File: src/rtl/wb_slave_select.sv
// Wishbone address decoder: registered one-hot slave select, 1-cycle decode latency, ACK_O passes through combinationally.
// Holds the select until ACK or a CYC_I drop; define WB_SLAVE_SELECT_TIMEOUT_EN to add a watchdog that errors a stalled slave.
module wb_slave_select #(
    parameter int WISHBONE_ADDRESSWIDTH = 16,
    parameter int NUM_SLAVES            = 4,
    parameter int DEC_MSB               = 14,
    parameter int DEC_LSB               = 12,
    parameter logic [NUM_SLAVES*(DEC_MSB-DEC_LSB+1)-1:0] MAP_BASE = {3'd6, 3'd5, 3'd2, 3'd0},
    parameter logic [NUM_SLAVES*(DEC_MSB-DEC_LSB+1)-1:0] MAP_LAST = {3'd6, 3'd5, 3'd4, 3'd0},
    parameter int TIMEOUT_CYCLES        = 255
) (
    input  logic                             CLK_I,
    input  logic                             RST_I,
    input  logic [WISHBONE_ADDRESSWIDTH-1:0] ADR_I,
    input  logic                             CYC_I,
    input  logic                             STB_I,
    input  logic [NUM_SLAVES-1:0]            ACK_I,
    output logic [NUM_SLAVES-1:0]            ACMP_O,
    output logic                             ACK_O,
    output logic                             ERR_O,
    output logic                             BUSY_O
);

    localparam int FW = DEC_MSB - DEC_LSB + 1;
    localparam int IW = (NUM_SLAVES > 1) ? $clog2(NUM_SLAVES) : 1;

    typedef enum logic [1:0] {
        ST_IDLE   = 2'd0,
        ST_ACTIVE = 2'd1,
        ST_ERROR  = 2'd2
    } state_t;

    state_t          r_state;
    logic [IW-1:0]   r_idx;
    logic [FW-1:0]   w_fld;
    logic            w_hit;
    logic [IW-1:0]   w_idx;
    logic            w_unused_adr;
`ifdef WB_SLAVE_SELECT_TIMEOUT_EN
    logic [15:0]     r_cnt;
`endif

    assign w_fld        = ADR_I[DEC_MSB:DEC_LSB];
    assign w_unused_adr = ^ADR_I;

    // Scan from the top down so the lowest matching index is the one left standing.
    always_comb begin
        w_hit = 1'b0;
        w_idx = '0;
        for (int i = NUM_SLAVES - 1; i >= 0; i--) begin
            if ((MAP_BASE[i*FW +: FW] <= w_fld) && (w_fld <= MAP_LAST[i*FW +: FW])) begin
                w_hit = 1'b1;
                w_idx = IW'(i);
            end
        end
    end

    assign ACK_O  = (r_state == ST_ACTIVE) & CYC_I & ACK_I[r_idx];
    assign BUSY_O = (r_state != ST_IDLE);

    always_ff @(posedge CLK_I or posedge RST_I) begin
        if (RST_I) begin
            r_state <= ST_IDLE;
            r_idx   <= '0;
            ACMP_O  <= '0;
            ERR_O   <= 1'b0;
`ifdef WB_SLAVE_SELECT_TIMEOUT_EN
            r_cnt   <= '0;
`endif
        end else begin
            ERR_O <= 1'b0;
            case (r_state)
                ST_IDLE: begin
                    if (CYC_I && STB_I) begin
                        if (w_hit) begin
                            r_state <= ST_ACTIVE;
                            r_idx   <= w_idx;
                            ACMP_O  <= NUM_SLAVES'(1) << w_idx;
`ifdef WB_SLAVE_SELECT_TIMEOUT_EN
                            r_cnt   <= '0;
`endif
                        end else begin
                            r_state <= ST_ERROR;
                            ERR_O   <= 1'b1;
                        end
                    end
                end
                ST_ACTIVE: begin
                    // ACK beats abort and abort beats timeout; an abort is silent.
                    if (ACK_O || !CYC_I) begin
                        r_state <= ST_IDLE;
                        ACMP_O  <= '0;
                    end
`ifdef WB_SLAVE_SELECT_TIMEOUT_EN
                    else if (r_cnt == 16'(TIMEOUT_CYCLES - 1)) begin
                        r_state <= ST_ERROR;
                        ERR_O   <= 1'b1;
                        ACMP_O  <= '0;
                    end else begin
                        r_cnt <= r_cnt + 16'd1;
                    end
`endif
                end
                ST_ERROR: begin
                    r_state <= ST_IDLE;
                end
                default: begin
                    r_state <= ST_IDLE;
                    ACMP_O  <= '0;
                end
            endcase
        end
    end

endmodule

File: config.mk
export PLATFORM = ihp-sg13g2
export DESIGN_NAME = wb_slave_select
export DESIGN_NICKNAME = d
export VERILOG_FILES = /design/src/rtl/wb_slave_select.sv
export SDC_FILE = /design/constraint.sdc
export NUM_CORES = 1
export LEC_CHECK = 0
export ABC_AREA = 1
export BUFFER_PORTS_ARGS = -buffer_cell sg13g2_buf_2
export CAP_MARGIN = 20
export CORE_AREA = 25 25 88 91
export CTS_BUF_LIST = sg13g2_buf_16
export CTS_CLUSTER_SIZE = 4
export DETAILED_ROUTE_END_ITERATION = 8
export DIE_AREA = 0 0 113 116
export GPL_ROUTABILITY_DRIVEN = 0
export SYNTH_ARGS = -nofsm -noshare
export SYNTH_HDL_FRONTEND = slang
export SYNTH_SLANG_ARGS = --single-unit
File: constraint.sdc
create_clock -name CLK_I -period 0.9 [get_ports CLK_I]
set_input_delay 0.045 -clock CLK_I [delete_from_list [all_inputs] [get_ports CLK_I]]
set_output_delay 0.045 -clock CLK_I [all_outputs]
set_load 0.005 [all_outputs]
==> impl_results.md, run 1 <==
* Metal3 WL post-DR at approximately 690 um
* Initial core utilization at 0.231
* Synthesized netlist cell count at 69
* P_leak at 175 nW
* DRT Metal2 WL at 1300 um
* WL per Instance at ~21 um
* Syn Area/Cell at 13.4 um2
* Initial antenna violation count at 0
* Final hold violations at 0
* DRC viols at 0
* Power Density at 1180 nW/um2
* Kind of critical path: reg -> out
* CTS buffer count at 3
* Critical path's top delay family: buffers and inverters
* CTS tree: built
* Final net count at 121
* Relative slew slack at 0.906
* Core area at 4010 um2
* Yosys cell types at 14
* Syn. warnings at 1
* Fin crit share at 0.920
* Crit path max-delay cell type: dfrbpq_2
* Slew Limit Fails at 0
* TAP cells at 0
* Synthesized area at 925 um2
* Clock skew at between 0.0002 and 0.0003 ns
* Gr usage total at 0.0224
* Crit Path Max Fanout at 3
* CTS root buf: buf_16
* Ant diodes at 0
* Max-fanout violation count at 0
* Die X at between 100 and 150 um
* Max cap viols at 0
* Worst hold margin at approximately 0.13 ns
* Iter 0 DRT Violations at 19
* Drt pass-1 iters at 3
* Final min period at a little over 0.8 ns
* CP required at 0.85 ns
* Syn Nets at just over 90
* VDD IR max at just under 5 mV
* CP Buf/Inv Count at 4
* Final setup fails at 0
* Reg clk slew, reported paths at approximately 0.020 ns
* Die height at about 120 um
* CTS sink cnt at 9
* WL Metal4 at about 6 um
* Max clock buf depth at 2
* Commonest non-fill, non-tap cell in the layout: nand2_1
* Seq/Total Area, Yosys at 0.476
* Routed Antenna Nets at 0
* Slew @ Worst Pin at 0.236 ns
* Synth-to-Final Area Change at 39.0%
* Cell Chain, Critical Path: inv_4 -> nand2_2 -> nand3_1 -> nand2_2 -> buf_1 -> buf_1 -> nor2b_1 -> buf_2
* Worst setup SP type: flop
* Port Buf Inserts at 17
* Setup crit end kind: output port
* HP Class: in -> async
* H-tree depth reported by CTS at 1
* Vias in the first global route at between 500 and 600
* Arrival time worst endpoint at around 0.78 ns
* Via count at between 400 and 500
* CP peak stage delay at around 0.20 ns
* Vias/cell at around 5.0
* Largest net degree at the start of global routing at 9
* Pwr Total at around 1.5 mW
* Routed wire length at about 2000 um
* Register bit total from synthesis at 9
* Place WS at 0.0339 ns
* Status: complete, no violations
* Commonest non-fill, non-tap cells in the layout: nand2_1, buf_2, nand3_1
* DIE AREA at 13100 um2
* Max Freq at around 1200 MHz
* Sum Neg Setup Slack at 0 ns
* Finished Core Util at 0.321
* Final WS setup at 0.0723 ns
* Post-DP HPWL at 1690 um
* Row count at 17
* First-pass GRT wire length at 3170 um
* # IOs at 31
* Grt total ovfl at 0
* Ratio of cells with drive above 1 in the final layout at 0.354
* RSZ-0062 raised after global routing: true
* Worst-Skew Late Latency at roughly 0.12 ns
==> flip-flops by register name (all words and copies together), names as in the netlist <==
register / count
r_idx: 2
r_state: 2
ERR_O: 1
ACMP_O: 4
==> stage by stage <==
stage,instance area (um2),cells
CTS,1260,95
global route,1290,96
finish,1290,96
global placement,1120,91
floorplan,925,69
detailed placement,1120,91
==> Yosys cell counts (all sizes together) <==
| cell | number | share of area |
|---|---|---|
| nor2b | 4 | 0.039 |
| inv | 10 | 0.063 |
| nor2 | 6 | 0.055 |
| nand2 | 25 | 0.21 |
| and3 | 1 | 0.014 |
| o21ai | 1 | 0.0098 |
| a21oi | 2 | 0.025 |
| a22oi | 1 | 0.012 |
| nand3 | 10 | 0.098 |
| dfrbpq | 9 | 0.48 |
==> worst reg2reg max path, stage by stage (launching register included) <==
cell	delay [ns]
dfrbpq_2	0.19
inv_4	0.03
nand2_2	0.04
nand3_1	0.05
nand2_2	0.07
a21oi_2	0.13
nand2_2	0.10
nand2_1	0.05
nand2_1	0.04
==> layer usage <==
| metal | GRT usage | up-vias | share of wire |
|---|---|---|---|
| Metal5 | 0 | - | 0 |
| Metal4 | 0 | 0 | 0.0030 |
| Metal3 | 0.0283 | 2 | 0.34 |
| Metal2 | 0.0650 | 197 | 0.65 |
| Metal1 | - | 277 | - |
==> repair_timing <==
| item | 4_1_cts | 5_1_grt |
|---|---|---|
| endpoints found under the setup margin | 0 | 4 |
| gates resized for setup | 0 | 7 |
| setup buffers | 0 | 1 |
| hold buffers | 0 | 0 |
==> power by group <==
group / switching, mW / total [mW] / internal (mW)
logic: 0.126 / 0.232 / 0.106
registers: 0.0267 / 0.665 / 0.638
clock network: 0.134 / 0.622 / 0.487
==> final timing paths <==
| path | slack (ns) | to | cells after the start | from |
|---|---|---|---|---|
| worst max-delay path | 0.07 | ACK_O | 8 | r_idx[0]$_DFFE_PP0P_ |
| worst min-delay path | 0.13 | ERR_O$_DFF_PP0_ | 2 | RST_I |
| worst max register to register | 0.08 | ACMP_O[0]$_DFFE_PP0P_ | 8 | r_idx[0]$_DFFE_PP0P_ |
| worst min register to register | 0.28 | ACMP_O[2]$_DFFE_PP0P_ | 2 | ACMP_O[2]$_DFFE_PP0P_ |
| max in group asynchronous | 0.47 | ACMP_O[2]$_DFFE_PP0P_ | 3 | RST_I |
| min in group CLK_I | 0.21 | r_state[0]$_DFFE_PP0P_ | 4 | CYC_I |
==> layout make-up <==
class | count | area [um2]
Clock inverter | 1 | 5.44
Fill cell | 281 | 2720
Sequential cell | 9 | 443
Timing Repair Buffer | 23 | 198
Multi-Input combinational cell | 50 | 441
Inverter | 10 | 63.5
Clock buffer | 3 | 136
==> kinds of logic (layout without fill, tap and decap cells) <==
kind of cell,Yosys count,after routing,share of synthesized area
simple gates,46,46,0.414
flops,9,9,0.476
buf+inv,10,37,0.0627
compound gates,4,4,0.0470
Power figures use the tool's default switching activity.
==> run 2, diff against run 1 <==
--- a/config.mk
+++ b/config.mk
@@ -5,14 +5,13 @@
 export SDC_FILE = /design/constraint.sdc
 export NUM_CORES = 1
 export LEC_CHECK = 0
-export ABC_AREA = 1
-export BUFFER_PORTS_ARGS = -buffer_cell sg13g2_buf_2
 export CAP_MARGIN = 20
 export CORE_AREA = 25 25 88 91
 export CTS_BUF_LIST = sg13g2_buf_16
 export CTS_CLUSTER_SIZE = 4
 export DETAILED_ROUTE_END_ITERATION = 8
 export DIE_AREA = 0 0 113 116
+export DONT_BUFFER_PORTS = 1
 export GPL_ROUTABILITY_DRIVEN = 0
 export SYNTH_ARGS = -nofsm -noshare
 export SYNTH_HDL_FRONTEND = slang
==> run 2 against run 1 <==
  * The flow now finishes with violations (setup timing)
  * Area after synthesis decreased by 6.7%
  * Fmax decreased by 12%
  * Cell area decreased by 19%
  * First-iteration DRC count decreased by 5.3%
  * Hold slack got worse by 0.12 ns
  * Sequential cell count unchanged
  * Non-clock buffer count decreased by 18
  * Sequential share of layout area increased by 8.1 points
  * Synthesized cell count decreased by 28%
  * Core utilization decreased by 6.1 points
  * Critical path type is now reg -> reg
  * Largest power group is now the clock network
==> impl_results.md, run 2 <==
* Ratio of cells with drive above 1 in the final layout at 0.138
* Crit path max-delay cell type: mux4_1
* Largest net degree at the start of global routing at 9
* Max cap viols at 0
* Seq/Total Area, Yosys at 0.511
* Kind of critical path: reg -> reg
* Syn Nets at 74
* Grt total ovfl at 0
* Final setup fails at 4
* Commonest non-fill, non-tap cell in the layout: dfrbpq_1
* Fin crit share at 1.05
* Via count at 368
* Routed Antenna Nets at 0
* Cell area after layout at between 1000 and 1500 um2
* Routed wire length at between 1500 and 2000 um
* Max clock buf depth at 2
* Die X at between 100 and 150 um
* DRC viols at 0
* Max-fanout violation count at 0
* Crit Path Max Fanout at 4
* Footprint of the multi-input gates at slightly above 400 um2
* Post-synthesis mux area share at 0.0441
* Final WS setup at -0.0411 ns
* Register bit total from synthesis at 9
* Arrival time worst endpoint at around 0.94 ns
* CTS hold repair buffers at 0
* Largest Register: ACMP_O
* Cell Chain, Critical Path: mux4_1 -> nand2b_1 -> a22oi_1 -> a21o_1
* Setup crit end kind: flop
* CTS tree: built
* Final net count at between 80 and 90
* P_leak at about 190 nW
* Slew Limit Fails at 0
* NetSw at between 0.2 and 0.25 mW
* Finished Core Util at 0.260
* Fin cells at 58
* Initial antenna violation count at 0
* Top cells by area, synth: dfrbpq_1, a21o_1, mux4_1, nand2b_1, o21ai_1
* Drt pass-1 iters at 4
* Worst-Skew Late Latency at approximately 0.12 ns
* Post-CTS Setup Inserts at 0
* Core area at approximately 4000 um2
* Port Buf Inserts at 0
* Flip-flop and latch area at roughly 440 um2
* CP required at around 0.90 ns
* Max Freq at approximately 1100 MHz
* Reg-to-Reg End: ACMP_O[2]$_DFFE_PP0P_
* Yosys cell types at 21
* DP Cell Count at 54
* Critical path's top delay family: compound AO/OA/AOI/OAI gates
* Commonest non-fill, non-tap cells in the layout: dfrbpq_1, a21o_1, buf_1
* Status: finished, violations left
* Initial core utilization at 0.215
* Last element of the critical path: ACMP_O[2]$_DFFE_PP0P_
* CTS root buf: buf_16
* Top FF cell, synth: dfrbpq_1
* Count leader, synth: dfrbpq_1
* Xor/xnor share of the synthesized area at 0
* Die height at approximately 120 um
* Max reg flops at 4
* Relative slew slack at 0.905
* HP Class: in -> reg
* WL per Instance at just over 30 um
* Post-DP HPWL at 1440 um
* Worst R2R Setup Slack at -0.04 ns
* Post-synth top cells: dfrbpq_1, a21o_1, nand2b_1, o21ai_1
* CTS buffer count at 3
* Simple-Gate Fraction of Synth Area at 0.271
* Final min period at around 0.94 ns
* Area leader, netlist: dfrbpq_1
* Clock skew at about 0.0017 ns
* RR Startpoint: r_idx[0]$_DFFE_PP0P_
* Vias/cell at around 6.3
* DIE AREA at roughly 13000 um2
* Slew @ Worst Pin at between 0.2 and 0.25 ns
* H-tree depth reported by CTS at 1
* Post-synth top area share at 0.511
* Sequential share of power at 0.456
* Net Sw Frac at 0.155
* Syn. warnings at 1
* Synth-to-Final Area Change at 20.6%
* Fillers at between 200 and 300
* CTS sink cnt at 9
* Worst setup path startpoint: r_idx[0]$_DFFE_PP0P_
* Synthesized area at 864 um2
* Final hold violations at 0
* Biggest registers after layout: ACMP_O x4, r_idx x2, r_state x2
* VDD IR max at around 5.6 mV
* TAP cells at 0
* Vias in the first global route at around 400
* Comb pwr share at 0.079
* CP Buf/Inv Count at 0
* Syn Area/Cell at 17.3 um2
* Reg2reg path depth at 4
* # IOs at 31
* CP peak stage delay at 0.23 ns
* Gr usage total at 0.0209
* CP Depth at 4
* Power Density at 1290 nW/um2
* Complex-gate fraction of the synthesized area at 0.145
* Violated checks: setup timing
* First-pass GRT wire length at ~2700 um
* Synthesized netlist cell count at 50
* Int Power at ~1.1 mW
* Placed cell area at 891 um2
* Iter 0 DRT Violations at 18
* Clock power frac at 0.465
* Reg clk slew, reported paths at about 0.020 ns
* Ant diodes at 0
* Row count at 17
* Place WS at -0.0891 ns
* Worst hold margin at between 0.015 and 0.02 ns
* Worst setup SP type: flop
* Largest family of logic cells by synthesized area: simple AND/OR/NAND/NOR gates
* RSZ-0062 raised after global routing: true
-- run 2: cell count changes after synthesis, sizes merged, moves of 5 or more --
| cell | previous run | this run |
|---|---|---|
| nand2 | 25 | 3 |
| a21o | 0 | 5 |
| nand2b | 0 | 5 |
| inv | 10 | 3 |
| nand3 | 10 | 3 |
-- run 2: stage by stage --
stage	total power [mW]	setup TNS [ns]
2_1_floorplan	0.692	0
3_3_place_gp	0.722	-0.259
3_5_place_dp	0.725	-0.340
4_1_cts	1.36	-0.305
5_1_grt	1.39	-0.513
6_report	1.35	-0.154
-- run 2: how the worst min path moves through the flow --
stage | from | endpoint | slack (ns) | cells past startpoint
after global routing | ADR_I[13] | r_idx[1]$_DFFE_PP0P_ | 0.01 | 1
final | ADR_I[13] | r_idx[1]$_DFFE_PP0P_ | 0.02 | 1
after CTS | ADR_I[13] | r_idx[1]$_DFFE_PP0P_ | 0.01 | 1
after global placement | ADR_I[13] | r_idx[1]$_DFFE_PP0P_ | 0.14 | 1
after detailed placement | ADR_I[13] | r_idx[1]$_DFFE_PP0P_ | 0.14 | 1
after floorplan | ADR_I[13] | r_idx[1]$_DFFE_PP0P_ | 0.13 | 1
-- run 2: power groups by stage --
stage	clock (mW)	combinational (mW)	sequential, mW
2_1_floorplan	0	0.0797	0.612
3_3_place_gp	0	0.103	0.619
3_5_place_dp	0	0.106	0.620
4_1_cts	0.631	0.106	0.618
5_1_grt	0.650	0.123	0.621
6_report	0.628	0.106	0.615
-- run 2: logic make-up (layout without fill, tap and decap cells) --
family / count (synthesis) / after routing
mux: 1 / 1
simple gates: 25 / 25
compound gates: 11 / 11
flops: 9 / 9
buf+inv: 4 / 12
-- run 2: timing repair --
item,CTS,global route
resized for setup,1,2
pin swaps,3,3
setup endpoints to repair,4,5
gates cloned,0,0
-- run 2: cell type report --
| class | instances | share of cell area |
|---|---|---|
| clock inverters | 1 | 0.00523 |
| clock buffers | 3 | 0.131 |
| inverters | 3 | 0.0157 |
| multi-input cells | 37 | 0.388 |
| flip-flops and latches | 9 | 0.425 |
| repair buffers | 5 | 0.0348 |
-- run 2: per-layer routing --
metal | share of wire | GRT usage | wire [um] | up-vias
Metal5 | 0 | 0 | 0 | -
Metal4 | 0.0023 | 0 | 4 | 0
Metal3 | 0.53 | 0.0414 | 921 | 2
Metal2 | 0.47 | 0.0418 | 825 | 162
Metal1 | - | - | - | 204
==> run 3, diff against run 2 <==
--- a/config.mk
+++ b/config.mk
@@ -13,6 +13,7 @@
 export DIE_AREA = 0 0 113 116
 export DONT_BUFFER_PORTS = 1
 export GPL_ROUTABILITY_DRIVEN = 0
+export PLACE_DENSITY = 0.49
 export SYNTH_ARGS = -nofsm -noshare
 export SYNTH_HDL_FRONTEND = slang
 export SYNTH_SLANG_ARGS = --single-unit
==> constraint.sdc (replaced) <==
create_clock -name CLK_I -period 0.8 [get_ports CLK_I]
set_input_delay 0.04 -clock CLK_I [delete_from_list [all_inputs] [get_ports CLK_I]]
set_output_delay 0.04 -clock CLK_I [all_outputs]
set_load 0.005 [all_outputs]
==> run 3 against run 2 <==
  * The run still ends with setup timing unresolved
  * Combinational power increased by 34%
  * Clock power increased by 12%
  * Fmax increased by 1.6%
  * Setup slack got worse by 0.086 ns
  * Die area unchanged
  * Sequential cell count unchanged
  * Register-to-register slack got worse by 0.09 ns
  * First-iteration DRC count increased by 110%
  * Hold slack improved by 0.0014 ns
  * Global-route usage increased by 0.20 points
  * Critical path depth unchanged
  * Critical endpoint unchanged
  * Highest routed layer unchanged
==> impl_results.md, run 3 (same netlist as run 2, synthesis figures left out) <==
* Hold EP: r_idx[1]$_DFFE_PP0P_
* Power Density at about 1300 nW/um2
* Initial core utilization at 0.215
* Final hold violations at 0
* Row count at 17
* Relative slew slack at 0.930
* Hold depth at 1
* Worst setup path startpoint: r_idx[0]$_DFFE_PP0P_
* Commonest non-fill, non-tap cells in the layout: buf_1, dfrbpq_1, a21o_1
* Via count at 416
* Arrival time worst endpoint at 0.93 ns
* Biggest registers after layout: ACMP_O x4, r_idx x2, r_state x2
* Ratio of cells with drive above 1 in the final layout at 0.188
* DRC viols at 0
* Worst R2R Setup Slack at -0.13 ns
* Metal3 Usage GRT at 0.0280
* CP required at around 0.8 ns
* Largest net degree at the start of global routing at 9
* Flip-flop and latch area at around 440 um2
* Sequential share of power at 0.450
* Final net count at between 90 and 100
* Place WS at -0.133 ns
* Kind of critical path: reg -> reg
* Post-DP HPWL at ~1500 um
* CP peak stage delay at ~0.23 ns
* Final min period at around 0.9 ns
* Cell Chain, Critical Path: mux4_1 -> nand2b_1 -> a22oi_1 -> a21o_1
* Drt pass-1 iters at 4
* Fillers at 282
* Max-fanout violation count at 0
* CTS tree: built
* P_leak at 184 nW
* Initial antenna violation count at 0
* Core area at between 4000 and 5000 um2
* Final WS setup at -0.127 ns
* Metal2 usage in global routing at 0.0675
* HP Class: in -> reg
* Worst hold margin at around 0.017 ns
* Ant diodes at 0
* WL per Instance at about 28 um
* Crit path max-delay cell type: mux4_1
* CTS root buf: buf_16
* Die height at between 100 and 150 um
* Reg2reg path depth at 4
* Grt total ovfl at 0
* Int Power at around 1.3 mW
* RSZ-0062 raised after global routing: true
* Die X at 113 um
* Clock power frac at 0.458
* Comb pwr share at 0.093
* Setup crit end kind: flop
* VDD IR max at 1.29 mV
* Max cap viols at 0
* CTS hold repair buffers at 0
* Violated checks: setup timing
* Reg clk slew, reported paths at 0.02 ns
* Routed Antenna Nets at 0
* Worst setup SP type: flop
* Crit Path Max Fanout at 4
* Iter 0 DRT Violations at 38
* H-tree depth reported by CTS at 1
* Max reg flops at 4
* Synth-to-Final Area Change at 31.9%
* TAP cells at 0
* Max Freq at about 1100 MHz
* Max clock buf depth at 2
* GR peak layer: Metal2
* Metal4 Resource Use GR at 0
* DIE AREA at around 13000 um2
* Net Sw Frac at 0.154
* Routed wire length at 1940 um
* Clock skew at roughly 0.0006 ns
* CTS buffer count at 3
* Min-delay src: ADR_I[13]
* RR Startpoint: r_idx[0]$_DFFE_PP0P_
* # IOs at 31
* Port Buf Inserts at 0
* NetSw at between 0.2 and 0.25 mW
* First-pass GRT wire length at 2960 um
* Status: finished, violations left
* Gr usage total at 0.0229
* Fin crit share at 1.16
* Slew @ Worst Pin at about 0.18 ns
* Commonest non-fill, non-tap cell in the layout: buf_1
* Footprint of the multi-input gates at 417 um2
* Worst-Skew Late Latency at between 0.1 and 0.15 ns
* Vias in the first global route at 405
* Vias/cell at around 6
* Final setup fails at 5
* Largest Register: ACMP_O
* Slew Limit Fails at 0
* Reg-to-Reg End: ACMP_O[2]$_DFFE_PP0P_
* CTS sink cnt at 9
==> run 3: area by class of cell <==
class,instances,area share
multi-input cells,37,0.366
clock inverters,1,0.00478
inverters,3,0.0143
repair buffers,16,0.107
clock buffers,3,0.119
flip-flops and latches,9,0.389
==> run 3: power by group through the flow <==
stage	clock network, mW	registers (mW)	logic (mW)
floorplan	0	0.690	0.0899
global placement	0	0.696	0.131
detailed placement	0	0.696	0.133
CTS	0.713	0.692	0.137
global route	0.733	0.695	0.162
finish	0.702	0.689	0.142
==> run 3: worst max-delay path by stage <==
stage,slack [ns],cells after the start,end
2_1_floorplan,-0.07,4,ACMP_O[0]$_DFFE_PP0P_
3_3_place_gp,-0.11,4,ACMP_O[0]$_DFFE_PP0P_
3_5_place_dp,-0.13,4,ACMP_O[3]$_DFFE_PP0P_
4_1_cts,-0.14,4,ACMP_O[2]$_DFFE_PP0P_
5_1_grt,-0.20,4,ACMP_O[0]$_DFFE_PP0P_
6_report,-0.13,4,ACMP_O[2]$_DFFE_PP0P_
==> run 3: stage by stage <==
| step | std cells | power, mW | TNS (ns) | cell area (um2) | util |
|---|---|---|---|---|---|
| 3_3_place_gp | 62 | 0.826 | -0.464 | 953 | 0.238 |
| 6_report | 69 | 1.53 | -0.506 | 1140 | 0.284 |
| 4_1_cts | 68 | 1.54 | -0.536 | 1120 | 0.278 |
| 2_1_floorplan | 50 | 0.780 | -0.263 | 865 | - |
| 5_1_grt | 69 | 1.59 | -0.858 | 1140 | 0.284 |
| 3_5_place_dp | 62 | 0.829 | -0.545 | 953 | 0.238 |
==> run 3: repair_timing <==
action                                 in CTS  in global routing
setup endpoints to repair                   5                 10
pin swaps                                   2                  8
endpoints found under the hold margin       0                  0
gates resized for setup                     1                  5
setup buffers                               2                  2
==> run 3: worst max-delay path: cells and delay by family, from the launching register on <==
kind               cells  cell delay (ns)
DFF                    1             0.19
AOI/OAI and AO/OA      2             0.30
muxes                  1             0.23
and+or+nand+nor        1             0.09
==> run 3: per-layer routing <==
metal   wire (um)  vias to the layer above
Metal1          -                      223
Metal4         33                        0
Metal3        702                        8
Metal5          0                        -
Metal2       1200                      185
